===== src/rtl/counter_monitor_pkg.sv =====
// counter_monitor_pkg
//   Shared types and defaults for the counter_monitor slice.
//   - state_t        : monitor FSM states
//   - DEF_*          : default parameter values for the top level
//   - RUN_W          : width of the consecutive-increment run counter
//   Optional feature macro used by this slice: COUNTER_MONITOR_WRAP_EN.
package counter_monitor_pkg;

  typedef enum logic [1:0] {
    UNLOCKED = 2'd0,
    ACQUIRE  = 2'd1,
    LOCKED   = 2'd2
  } state_t;

  localparam int unsigned DEF_WIDTH       = 3;
  localparam int unsigned DEF_LOCK_CYCLES = 2;
  localparam int unsigned DEF_ERR_W       = 8;

  // Run counter holds up to 15 consecutive increments (LOCK_CYCLES 1..15).
  localparam int unsigned RUN_W = 4;

endpackage


===== src/rtl/counter_monitor_sat_counter.sv =====
// sat_counter
//   Saturating statistics counter. Clear wins over a simultaneous
//   increment; the count sticks at all-ones and never wraps.
//   Ports:
//     clk    in  1  rising-edge clock
//     rst_n  in  1  asynchronous active-low reset
//     inc    in  1  increment request
//     clr    in  1  synchronous clear (priority over inc)
//     cnt    out W  registered count
module sat_counter #(
  parameter int unsigned W = 8
) (
  input  logic         clk,
  input  logic         rst_n,
  input  logic         inc,
  input  logic         clr,
  output logic [W-1:0] cnt
);

  always_ff @(posedge clk or negedge rst_n) begin
    if (!rst_n) begin
      cnt <= '0;
    end else if (clr) begin
      cnt <= '0;
    end else if (inc && (cnt != '1)) begin
      cnt <= cnt + W'(1);
    end
  end

endmodule


===== src/rtl/counter_monitor.sv =====
// counter_monitor
//   Observer for a free-running modulo-2^WIDTH up-counter. The observed
//   bus is registered (samp), then compared against the previous sample
//   (prev). The FSM acquires lock after LOCK_CYCLES consecutive correct
//   increments, and while locked reports each mismatch as a one-cycle
//   error pulse plus a saturating error count.
//   Optional macro COUNTER_MONITOR_WRAP_EN adds a saturating count of
//   max-to-0 wraps seen while locked (port output_wrapcnt_0_8).
//   Ports:
//     input_clock1_1      in  1      rising-edge clock
//     input_reset_n1_2    in  1      asynchronous active-low reset
//     input_count_0_3     in  WIDTH  observed counter value
//     input_clear_0_4     in  1      synchronous clear of statistics
//     output_locked_0_5   out 1      sequence locked
//     output_error_0_6    out 1      one-cycle mismatch pulse
//     output_errcnt_0_7   out ERR_W  saturating mismatch count
//     output_wrapcnt_0_8  out ERR_W  saturating wrap count (macro only)
module counter_monitor
  import counter_monitor_pkg::*;
#(
  parameter int unsigned WIDTH       = DEF_WIDTH,
  parameter int unsigned LOCK_CYCLES = DEF_LOCK_CYCLES,
  parameter int unsigned ERR_W       = DEF_ERR_W
) (
  input  logic             input_clock1_1,
  input  logic             input_reset_n1_2,
  input  logic [WIDTH-1:0] input_count_0_3,
  input  logic             input_clear_0_4,
  output logic             output_locked_0_5,
  output logic             output_error_0_6,
  output logic [ERR_W-1:0] output_errcnt_0_7
`ifdef COUNTER_MONITOR_WRAP_EN
  ,
  output logic [ERR_W-1:0] output_wrapcnt_0_8
`endif
);

  state_t           state;
  logic [WIDTH-1:0] samp;
  logic [WIDTH-1:0] prev;
  logic [WIDTH-1:0] expect_next;
  logic [RUN_W-1:0] run;
  logic [RUN_W-1:0] run_inc;
  logic             match;
  logic             err_inc;

  // Increment is computed at WIDTH bits so max+1 wraps to 0 and matches.
  assign expect_next = prev + WIDTH'(1);
  assign match       = (samp == expect_next);
  assign run_inc     = run + RUN_W'(1);
  assign err_inc     = (state == LOCKED) && !match;

  always_ff @(posedge input_clock1_1 or negedge input_reset_n1_2) begin
    if (!input_reset_n1_2) begin
      state             <= UNLOCKED;
      samp              <= '0;
      prev              <= '0;
      run               <= '0;
      output_locked_0_5 <= 1'b0;
      output_error_0_6  <= 1'b0;
    end else begin
      samp             <= input_count_0_3;
      // Every evaluation re-references, so a bad sample becomes the new base.
      prev             <= samp;
      output_error_0_6 <= 1'b0;
      case (state)
        UNLOCKED: begin
          run   <= '0;
          state <= ACQUIRE;
        end
        ACQUIRE: begin
          if (match) begin
            run <= run_inc;
            if (run_inc == RUN_W'(LOCK_CYCLES)) begin
              state             <= LOCKED;
              output_locked_0_5 <= 1'b1;
            end
          end else begin
            run <= '0;
          end
        end
        LOCKED: begin
          if (!match) begin
            output_error_0_6  <= 1'b1;
            output_locked_0_5 <= 1'b0;
            run               <= '0;
            state             <= ACQUIRE;
          end
        end
        default: begin
          state <= UNLOCKED;
        end
      endcase
    end
  end

  sat_counter #(.W(ERR_W)) u_errcnt (
    .clk   (input_clock1_1),
    .rst_n (input_reset_n1_2),
    .inc   (err_inc),
    .clr   (input_clear_0_4),
    .cnt   (output_errcnt_0_7)
  );

`ifdef COUNTER_MONITOR_WRAP_EN
  logic wrap_inc;

  // Only wraps observed while already locked count; the acquiring edge never does.
  assign wrap_inc = (state == LOCKED) && match && (prev == '1) && (samp == '0);

  sat_counter #(.W(ERR_W)) u_wrapcnt (
    .clk   (input_clock1_1),
    .rst_n (input_reset_n1_2),
    .inc   (wrap_inc),
    .clr   (input_clear_0_4),
    .cnt   (output_wrapcnt_0_8)
  );
`else
  // Wrap counting not built.
`endif

endmodule


===== config.mk =====
export PLATFORM = ihp-sg13g2
export DESIGN_NAME = counter_monitor
export DESIGN_NICKNAME = d
export VERILOG_FILES = /design/src/rtl/counter_monitor_pkg.sv /design/src/rtl/counter_monitor_sat_counter.sv /design/src/rtl/counter_monitor.sv
export SDC_FILE = /design/constraint.sdc
export NUM_CORES = 1
export LEC_CHECK = 0
export ABC_AREA = 1
export BUFFER_PORTS_ARGS = -buffer_cell sg13g2_buf_2
export CAP_MARGIN = 20
export CORE_AREA = 20 20 83 86
export CTS_BUF_LIST = sg13g2_buf_8
export CTS_CLUSTER_SIZE = 8
export DETAILED_ROUTE_END_ITERATION = 16
export DIE_AREA = 0 0 103 106
export HOLD_SLACK_MARGIN = 0.02
export PLACE_DENSITY_LB_ADDON = 0.12
export SLEW_MARGIN = 0
export SYNTH_ARGS = -nofsm -noshare
export SYNTH_HDL_FRONTEND = slang
export SYNTH_SLANG_ARGS = --single-unit

===== constraint.sdc =====
create_clock -name input_clock1_1 -period 1.5 [get_ports input_clock1_1]
set_input_delay 0.075 -clock input_clock1_1 [delete_from_list [all_inputs] [get_ports input_clock1_1]]
set_output_delay 0.075 -clock input_clock1_1 [all_outputs]
set_load 0.005 [all_outputs]

# Word level (Yosys, flattened, before mapping)
# Index checks and enable logic that the tools add are counted.
# op_classes
n_addsub,3
multipliers,0
div,0
magnitude_cmp,0
n_eq_ne,8
n_shift,0
n_mux,15
bitwise,0
reduce_logical,10
# op_table
op,count
$mux 8,2
$pmux 4 s3,1
$add 8x1->8 const B,1
$mux 4,2
$ne 8x8->1 const B,1
$mux 2,3
$ne 2x2->1 const B,3
$pmux 2 s3,1
$mux 1,5
$add 4x1->4 const B,1
$eq 4x2->1 const B,1
$reduce_and 4->1,1
$reduce_bool 2->1,2
$add 3x1->3 const B,1
$eq 3x3->1,1
$reduce_and 3->1,1
$reduce_bool 3->1,1
$eq 2x1->1 const B,1
$eq 2x2->1 const B,1
$logic_and 1x1->1,2
$logic_not 2->1,1
$pmux 1 s2,1
$reduce_and 2->1,1
$logic_not 1->1,1
# word_totals
register_bits,22
latchBits,0
ramBits,0
rom_bits,0
output_inout_bits,10
mem_count,0

# Depth between registers and ports, before layout
# Gate-level depths: netlist of the first run.
# logic_depth
word_depth,7
depth_mapped,9
ltp_nobuf,9

# Cells and area by module
# A second synthesis of the first run with hierarchy kept.
# unflattened
cells_unflattened,122
area_unflattened_um2,1934.2
# by_module_without_submodules
module,n_inst,cells_per_inst,area_each_um2
counter_monitor,1,63,1121.3
sat_counter,1,59,812.9

==> results.txt, run 1 <==
outcome -> finished, final reports clean
Hold Crit Class -> input port to flop
clk buf depth -> 2
share of cells above drive strength 1 -> 0.168
worst reg2reg setup slack -> 0.37 ns
htree depth -> 2
Worst Skew -> 0.00233 ns
CTS tree -> built
largest area contributor in the netlist -> dfrbpq_1
CP startpoint kind -> flop
warnings from Yosys -> 1
Tap Cells -> 0
# IOs -> 16
TritonCTS Buffers -> 5
Antenna diodes -> 0
vias in the first global route -> 822
GP Congestion -> 0.507
Die W -> 103 um
crit share post-route -> 0.751
synth unique cells -> 18
multi-input gate area in the final layout -> 719 um2
Setup TNS -> 0 ns
area delta synth->final -> 17.9%
crit path time final -> 1.13 ns
Top FF cell, synth -> dfrbpq_1
Cell Rows -> 16
worst r2r path cells -> 8
syn nets -> 121
FF/Latch Area -> 0.00108 mm2
most frequent cell after synthesis -> nand2_1
max-fanout violation count -> 0
CP Data Arrival Time -> 1.15 ns
largest net degree at the start of global routing -> 9
clk slew on worst S/H paths -> 0.03 ns
IO buf count -> 15
Core ar. -> 0.00377 mm2
total track usage -> 0.0404
max_cap viols -> 0
Hold Crit Start -> input_clear_0_4
Crit Path Category -> flop to flop
Filler cells -> 207
Hold Vio Cnt, Final -> 0
root buffer cell -> buf_8
#FFs+latches synth -> 22
Seq/Total Area, Yosys -> 0.573
Worst Path Required -> 1.52 ns
via count -> 795
total design power -> 0.00129 W
first-pass GRT wire length -> 4700 um
DRT iter0 DRCs -> 42
power density over the cells -> 581 mW/mm2
post-synth top area share -> 0.573
die area -> 0.0109 mm2
Die Span Y -> 106 um
top post-synthesis cells by count -> nand2_1 (26), dfrbpq_1 (22), inv_1 (14), nand3_1 (14), nor2_1 (6)
CP max FO -> 6
slew margin rel. -> 0.914
main area contributors after synthesis -> dfrbpq_1 (57%), nand2_1 (10%), nand3_1 (6.8%)
# resized after CTS -> 0
wire per inst -> 19.6 um
routed wire length -> 2800 um
Hold Crit Endpoint -> u_errcnt.cnt[7]
fmax -> 888 MHz
Num Clock Sinks -> 22
hpwl dp -> 2070 um
Final setup violation count -> 0
hold depth -> 2
Cell Area, Synth -> 0.00188 mm2
initial antenna violation count -> 0
total gr overflow -> 0
VDD IR max -> 0.00425 V
Synth Area per Inst -> 16.3 um2
reg2reg end -> u_errcnt.cnt[6]
Setup crit end kind -> flop
via density per instance -> 5.56
Static Leak -> 108 nW
residual DRC count -> 0
worst skew pair latency -> 0.14 ns
Initial Util -> 0.498
drt first pass iters -> 4
Slew Viols, Final -> 0
ANT nets after route -> 0
RSZ-0062 raised after global routing -> false
Final nets -> 149
RR Startpoint -> u_errcnt.cnt[0]
actual slew at the worst max-slew pin -> 0.215 ns
Post-Syn Instances -> 115
kinds of logic after synthesis:
group                  Yosys count  synth area share
AND/OR/NAND/NOR                 59             0.265
AO/OA/AOI/OAI                   11            0.0550
flip-flops                      22             0.573
XOR/XNOR                         8            0.0618
buffers and inverters           15            0.0444
area by class of cell:
class | instances | area share
clock buffers | 5 | 0.0532
clock inverters | 2 | 0.00491
inverters | 14 | 0.0344
multi-input cells | 78 | 0.324
flip-flops and latches | 22 | 0.486
repair buffers | 22 | 0.0966
layout by cell type (no fill, tap or decap):
master         count
nand2_1           26
nor2b_1            2
nand4_1            1
nor3_2             2
o21ai_1            5
a21oi_1            5
nand3_1           14
dfrbpq_1          22
nor2_1             6
xor2_1             3
xnor2_1            5
nand2b_1           1
dlygate4sd3_1      3
nand2_2            2
buf_8              5
nor4_1             1
a21o_1             1
inv_1             16
nor3_1             4
buf_2             15
buf_1              4
critical path: stages, from the launching register on:
cell	delay, ns
dfrbpq_1	0.24
nand3_1	0.19
nor3_2	0.15
nand2_1	0.11
inv_1	0.06
nor2_1	0.04
nor3_1	0.11
nand2_1	0.08
nand2_1	0.04
metal layers:
| metal | vias up | wire (um) | global-route usage |
|---|---|---|---|
| Metal5 | - | 0 | 0 |
| Metal4 | 0 | 30 | 0 |
| Metal3 | 10 | 1270 | 0.0635 |
| Metal2 | 340 | 1500 | 0.104 |
| Metal1 | 445 | - | - |
per-stage QoR:
| step | area, um2 | hold slack, ns | utilization | cells | setup slack, ns |
|---|---|---|---|---|---|
| after floorplan | 1880 | 0.107 | - | 115 | 0.518 |
| after global placement | 2040 | 0.166 | 0.540 | 133 | 0.415 |
| after detailed placement | 2040 | 0.166 | 0.540 | 133 | 0.386 |
| after CTS | 2220 | 0.0744 | 0.587 | 143 | 0.374 |
| after global routing | 2220 | 0.0789 | 0.587 | 143 | 0.259 |
| final | 2220 | 0.0769 | 0.587 | 143 | 0.374 |
how the worst max path moves through the flow:
stage / startpoint / to / slack, ns
floorplan: u_errcnt.cnt[0] / u_errcnt.cnt[4] / 0.52
global placement: u_errcnt.cnt[0] / u_errcnt.cnt[6] / 0.42
detailed placement: u_errcnt.cnt[0] / u_errcnt.cnt[6] / 0.39
CTS: u_errcnt.cnt[0] / u_errcnt.cnt[6] / 0.37
global route: u_errcnt.cnt[0] / u_errcnt.cnt[6] / 0.26
finish: u_errcnt.cnt[0] / u_errcnt.cnt[6] / 0.37
repair_timing:
action | 4_1_cts | 5_1_grt
endpoints found under the hold margin | 3 | 0
hold buffers | 3 | 0
setup buffers | 0 | 0
sequential cells by signal (all words and copies together), names as in the netlist:
register           flops
u_errcnt.cnt           8
run                    4
prev                   3
samp                   3
state                  2
output_error_0_6       1
output_locked_0_5      1
where the power goes:
part           total [W]  internal [W]  switching [W]
clock network   0.000400      0.000250       0.000151
registers       0.000826      0.000817     0.00000933
logic          0.0000618     0.0000298      0.0000320
Note: power is estimated with default switching activity, not from simulation.
==> run 2: changes to the inputs <==
clock period = 0.9 ns   (was 1.5 ns; I/O delays follow)
==> results.txt, run 2 (synthesis gave the netlist of run 1 again) <==
max_cap viols -> 0 (unchanged)
Initial Util -> 0.498 (unchanged)
total gr overflow -> 0 (unchanged)
commonest non-fill, non-tap cell in the layout -> buf_2
Setup crit end kind -> flop
cell breakdown of the critical path -> xnor2_1 > xnor2_1 > buf_1 > a21oi_2 > nand2_2 > nand2_2 > nand2_1 > nand2_1
residual DRC count -> 0 (unchanged)
htree depth -> 2 (unchanged)
# IOs -> 16 (unchanged)
clk slew on worst S/H paths -> 0.03 ns (about the same)
Antenna diodes -> 0 (unchanged)
actual slew at the worst max-slew pin -> 0.327 ns (+0.113 ns)
Core ar. -> 0.00377 mm2 (unchanged)
Cells after DPL -> 143 (+7.5%)
max-fanout violation count -> 0 (unchanged)
crit share post-route -> 1.11 (+0.364)
power density over the cells -> 890 mW/mm2 (+53%)
reg2reg end -> u_errcnt.cnt[5]
wl on Metal2 -> 1830 um (+22%)
slew margin rel. -> 0.869 (-0.0450)
Crit Path Category -> flop to flop
ANT nets after route -> 0 (unchanged)
CP Data Arrival Time -> 1.03 ns (-0.12 ns)
fmax -> 997 MHz (+12%)
Final nets -> 166 (+11%)
Worst Setup SP -> samp[2]
root buffer cell -> buf_8
via count -> 862 (+8.4%)
worst reg2reg setup slack -> -0.10 ns (-0.48 ns)
CTS tree -> built
routed wl Metal4 -> 84 um (+180%)
clk buf depth -> 2 (unchanged)
CP startpoint kind -> flop
Setup TNS -> -0.985 ns (-0.985 ns)
Largest stage delay, worst path -> 0.18 ns (-0.06 ns)
drt first pass iters -> 4 (unchanged)
fin cells -> 161 (+13%)
WL Metal3 -> 1360 um (+6.7%)
Die W -> 103 um (unchanged)
CP max FO -> 8 (+2)
Hold Vio Cnt, Final -> 0 (unchanged)
violated checks -> setup timing
TritonCTS Buffers -> 5 (unchanged)
Largest register FFs -> 8 (unchanged)
slowest CP cell -> dfrbpq_2
vias in the first global route -> 902 (+9.7%)
Top Registers -> u_errcnt.cnt (8), run (4)
Worst Path Required -> 0.93 ns (-0.59 ns)
RR Startpoint -> samp[2]
RSZ-0062 raised after global routing -> true
largest net degree at the start of global routing -> 9 (unchanged)
share of cells above drive strength 1 -> 0.366 (+0.199)
Top reg by flops -> u_errcnt.cnt
Tap Cells -> 0 (unchanged)
outcome -> finished, violations left
worst setup path endpoint -> u_errcnt.cnt[5]
total track usage -> 0.0458 (+0.00539)
Cell Rows -> 16 (unchanged)
GP Congestion -> 0.510 (+0.49%)
area delta synth->final -> 30.7%
wire per inst -> 20.3 um (+3.8%)
most frequent cells in the layout -> buf_2 (23), nand2_1 (17), inv_1 (16)
Min Hold Slack -> 0.0650 ns (-0.0119 ns)
worst r2r path cells -> 8 (unchanged)
Slew Viols, Final -> 0 (unchanged)
DRT iter0 DRCs -> 29 (-31%)
CP top delay family -> simple AND/OR/NAND/NOR gates
Final setup violation count -> 13 (+13)
routed wire length -> 3270 um (+17%)
hpwl dp -> 2340 um (+13%)
VDD IR max -> 0.00857 V (+100%)
worst skew pair latency -> 0.14 ns (about the same)
die area -> 0.0109 mm2 (unchanged)
Num Clock Sinks -> 22 (unchanged)
pre-CTS setup slack -> -0.154 ns (-0.540 ns)
Die Span Y -> 106 um (unchanged)
Static Leak -> 96.3 nW (-11%)
crit path time final -> 1.00 ns (-0.122 ns)
CP Buf/Inv Count -> 1 (unchanged)
post-route worst setup slack -> -0.103 ns (-0.478 ns)
critical path depth -> 8 (unchanged)
first-pass GRT wire length -> 5310 um (+13%)
via density per instance -> 5.35 (-3.7%)
IO buf count -> 15 (unchanged)
initial antenna violation count -> 0 (unchanged)
Hold Crit Class -> input port to flop
Worst Skew -> 0.00194 ns (-0.000393 ns)
==> run 2: cell types whose count changed in the layout (fill, tap and decap cells not counted), sizes merged <==
| cell | delta |
|---|---|
| inv | +1 |
| buf | +17 |
==> run 2: layout make-up <==
| type | instances | area, um2 |
|---|---|---|
| inverter | 14 | 78.0 |
| clock buffer | 5 | 118 |
| clock inverter | 3 | 16.3 |
| multi-input combinational | 78 | 802 |
| fill | 199 | 1320 |
| sequential | 22 | 1090 |
| timing repair buffer | 39 | 352 |
==> run 2: worst min path at each step <==
stage	from	to	slack (ns)	depth (start not counted)
detailed placement	input_count_0_3[2]	samp[2]	0.14	1
floorplan	input_count_0_3[0]	samp[0]	0.08	0
CTS	input_clear_0_4	u_errcnt.cnt[7]	0.06	2
global placement	input_count_0_3[2]	samp[2]	0.14	1
finish	input_clear_0_4	u_errcnt.cnt[7]	0.07	2
global route	input_clear_0_4	u_errcnt.cnt[7]	0.07	2
==> run 2: stage by stage <==
stage,total power [W],util,cell area (um2)
3_3_place_gp,0.00149,0.562,2120
3_5_place_dp,0.00149,0.562,2120
6_report,0.00219,0.651,2460
2_1_floorplan,0.00144,-,1890
5_1_grt,0.00227,0.651,2460
4_1_cts,0.00220,0.639,2410
==> run 2: what timing repair did <==
action	CTS	global route
hold buffers	3	0
endpoints found under the setup margin	15	15
endpoints found under the hold margin	3	0
resized for setup	16	13
setup buffers	7	4
pin swaps	6	11
==> run 2: layer usage <==
layer	global-route usage	part of all wire	vias to the layer above
Metal5	0	0	-
Metal2	0.122	0.56	370
Metal3	0.0691	0.42	12
Metal1	-	-	480
Metal4	0	0.026	0
==> run 2: power breakdown <==
group / total (W) / internal, W / switching (W)
sequential: 0.00138 / 0.00137 / 0.0000172
clock: 0.000673 / 0.000419 / 0.000254
combinational: 0.000130 / 0.0000628 / 0.0000673
==> run 3: changes to the inputs <==
ABC_AREA = not set   (was 1)
CAP_MARGIN = not set   (was 20)
SKIP_LAST_GASP = 1   (was not set)
==> results.txt, run 3 <==
violated checks -> setup timing
fmax -> 944 MHz (-5.3%)
routed wire length -> 3480 um (+6.3%)
total design power -> 0.00220 W (+0.45%)
main area contributors after synthesis -> dfrbpq_1 (55%), nand3_1 (6.5%), nand4_1 (4.5%)
htree depth -> 2 (unchanged)
Die Span Y -> 106 um (unchanged)
crit share post-route -> 1.18 (+0.0620)
post-route worst setup slack -> -0.159 ns (-0.0558 ns)
share of cells above drive strength 1 -> 0.249 (-0.118)
Slew Viols, Final -> 0 (unchanged)
synth unique cells -> 26 (+8)
root buffer cell -> buf_8
Top Registers -> u_errcnt.cnt (8), run (4)
wire per inst -> 20.1 um (-1.1%)
residual DRC count -> 0 (unchanged)
crit path time final -> 1.06 ns (+0.0558 ns)
GR peak layer -> Metal2
CP max FO -> 8 (unchanged)
Seq/Total Area, Yosys -> 0.554 (-0.0197)
vias in the first global route -> 1007 (+12%)
commonest non-fill, non-tap cell in the layout -> buf_1
warnings from Yosys -> 1 (unchanged)
CP Data Arrival Time -> 1.08 ns (+0.05 ns)
largest net degree at the start of global routing -> 9 (unchanged)
DRT iter0 DRCs -> 31 (+6.9%)
die area -> 0.0109 mm2 (unchanged)
outcome -> finished, violations left
syn nets -> 117 (-3.3%)
post-synth top area share -> 0.554 (-0.0197)
Finished Cell Area -> 0.00264 mm2 (+7.6%)
hold depth -> 2 (unchanged)
most frequent cell after synthesis -> dfrbpq_1
max_cap viols -> 0 (unchanged)
GP Congestion -> 0.494 (-3.1%)
# IOs -> 16 (unchanged)
actual slew at the worst max-slew pin -> 0.169 ns (-0.158 ns)
Hold Crit Endpoint -> u_errcnt.cnt[5]
Core ar. -> 0.00377 mm2 (unchanged)
slew margin rel. -> 0.932 (+0.0630)
reg2reg end -> u_errcnt.cnt[2]
post-route core utilization -> 0.700 (+0.0495)
CTS tree -> built
Min Hold Slack -> 0.0669 ns (+0.00184 ns)
IO buf count -> 15 (unchanged)
Worst Skew -> 0.00245 ns (+0.000510 ns)
Synth Area per Inst -> 17.5 um2 (+7.3%)
Final setup violation count -> 16 (+3)
Die W -> 103 um (unchanged)
Crit Path Category -> flop to flop
Hold Crit Start -> input_clear_0_4
Cell Area, Synth -> 0.00195 mm2 (+3.6%)
drt first pass iters -> 4 (unchanged)
first-pass GRT wire length -> 5770 um (+8.5%)
via count -> 991 (+15%)
Metal3 Track Usage GR -> 0.0714 (+0.00230)
RR Startpoint -> samp[2]
FF/Latch Area -> 0.00108 mm2 (-0.83%)
Antenna diodes -> 0 (unchanged)
ANT nets after route -> 0 (unchanged)
area delta synth->final -> 35.8%
Hold Vio Cnt, Final -> 0 (unchanged)
worst skew pair latency -> 0.14 ns (about the same)
total track usage -> 0.0496 (+0.00385)
RSZ-0062 raised after global routing -> true
top post-synthesis cells by count -> dfrbpq_1 (22), nand3_1 (14), nor2b_1 (9)
clk slew on worst S/H paths -> 0.03 ns (about the same)
#FFs+latches synth -> 22 (unchanged)
largest area contributor in the netlist -> dfrbpq_1
Cell Rows -> 16 (unchanged)
Largest register FFs -> 8 (unchanged)
power density over the cells -> 831 mW/mm2 (-6.7%)
CP startpoint kind -> flop
Hold Crit Class -> input port to flop
clk buf depth -> 2 (unchanged)
Top reg by flops -> u_errcnt.cnt
Static Leak -> 86.1 nW (-11%)
worst reg2reg setup slack -> -0.16 ns (-0.06 ns)
worst r2r path cells -> 8 (unchanged)
Setup TNS -> -1.73 ns (-0.744 ns)
VDD IR max -> 0.00666 V (-22%)
total gr overflow -> 0 (unchanged)
initial antenna violation count -> 0 (unchanged)
via density per instance -> 5.73 (+7.0%)
Top FF cell, synth -> dfrbpq_1
Setup crit end kind -> flop
Tap Cells -> 0 (unchanged)
most frequent cells in the layout -> buf_1 (29), buf_2 (22), dfrbpq_1 (20)
max-fanout violation count -> 0 (unchanged)
area post-placement -> 0.00228 mm2 (+7.7%)
Metal4 usage -> 0.00276 (+0.00276)
TritonCTS Buffers -> 5 (unchanged)
Num Clock Sinks -> 22 (unchanged)
multi-input gate area in the final layout -> 829 um2 (+3.4%)
Metal2 usage -> 0.134 (+0.0124)
hpwl dp -> 2490 um (+6.6%)
Post-Syn Instances -> 111 (-3.5%)
Filler cells -> 194 (-2.5%)
Worst Path Required -> 0.93 ns (about the same)
Final nets -> 178 (+7.2%)
Initial Util -> 0.516 (+0.0178)
[run 3: changes by cell type after synthesis, sizes merged, moves of 5 or more]
cell | previous run | this run
nand4 | 1 | 8
a22oi | 0 | 5
inv | 14 | 5
nor2b | 2 | 9
nand2 | 28 | 4
and2 | 0 | 5
[run 3: cells by family after synthesis]
group / Yosys count / share of synthesized area
muxes: 3 / 0.0280
DFF: 22 / 0.554
buffers and inverters: 10 / 0.0401
xor gates and xnor gates: 2 / 0.0149
AOI/OAI and AO/OA: 15 / 0.0782
and+or+nand+nor: 59 / 0.285
[run 3: repair_timing]
| item | in CTS | in global routing |
|---|---|---|
| pin swaps | 9 | 8 |
| cloned | 0 | 0 |
| setup buffers | 10 | 1 |
| resized for setup | 7 | 9 |
| hold buffers | 3 | 0 |
| endpoints found under the setup margin | 15 | 16 |
| endpoints found under the hold margin | 3 | 0 |
[run 3: area by class of cell]
cell class,instances,area share
multi-input cells,79,0.314
inverters,5,0.0151
repair buffers,59,0.211
flip-flops and latches,22,0.409
clock buffers,5,0.0446
clock inverters,3,0.00618
[run 3: metal layers]
metal / up-vias / routed length (um)
Metal1: 534 / -
Metal4: 0 / 132
Metal2: 439 / 1940
Metal3: 18 / 1410
Metal5: - / 0
[run 3: worst max-delay path by stage]
stage             from               to  depth (start not counted)
2_1_floorplan  prev[2]  u_errcnt.cnt[2]                          6
3_3_place_gp   prev[2]  u_errcnt.cnt[2]                          8
3_5_place_dp   samp[2]           run[1]                          7
4_1_cts        prev[2]  u_errcnt.cnt[2]                          7
5_1_grt        samp[2]         state[0]                          7
6_report       samp[2]  u_errcnt.cnt[2]                          8
[run 3: metrics by stage]
| stage | instances | setup slack (ns) |
|---|---|---|
| 2_1_floorplan | 111 | -0.195 |
| 3_3_place_gp | 151 | -0.163 |
| 3_5_place_dp | 151 | -0.197 |
| 4_1_cts | 172 | -0.171 |
| 5_1_grt | 173 | -0.232 |
| 6_report | 173 | -0.159 |
[run 3: critical path, cell delays in order, from the launching register on]
cell and delay [ns]:
dfrbpq_2 0.18, buf_2 0.08, xnor2_1 0.09, nand3_1 0.06, nand4_1 0.11, buf_4 0.12, inv_8 0.04, nand4_1 0.10
mux2_1 0.16
[run 3: power breakdown]
part	total (W)	switching, W	internal (W)
registers	0.00138	0.0000157	0.00136
logic	0.000154	0.0000719	0.0000821
clock network	0.000664	0.000245	0.000419
total	0.00220	0.000332	0.00186
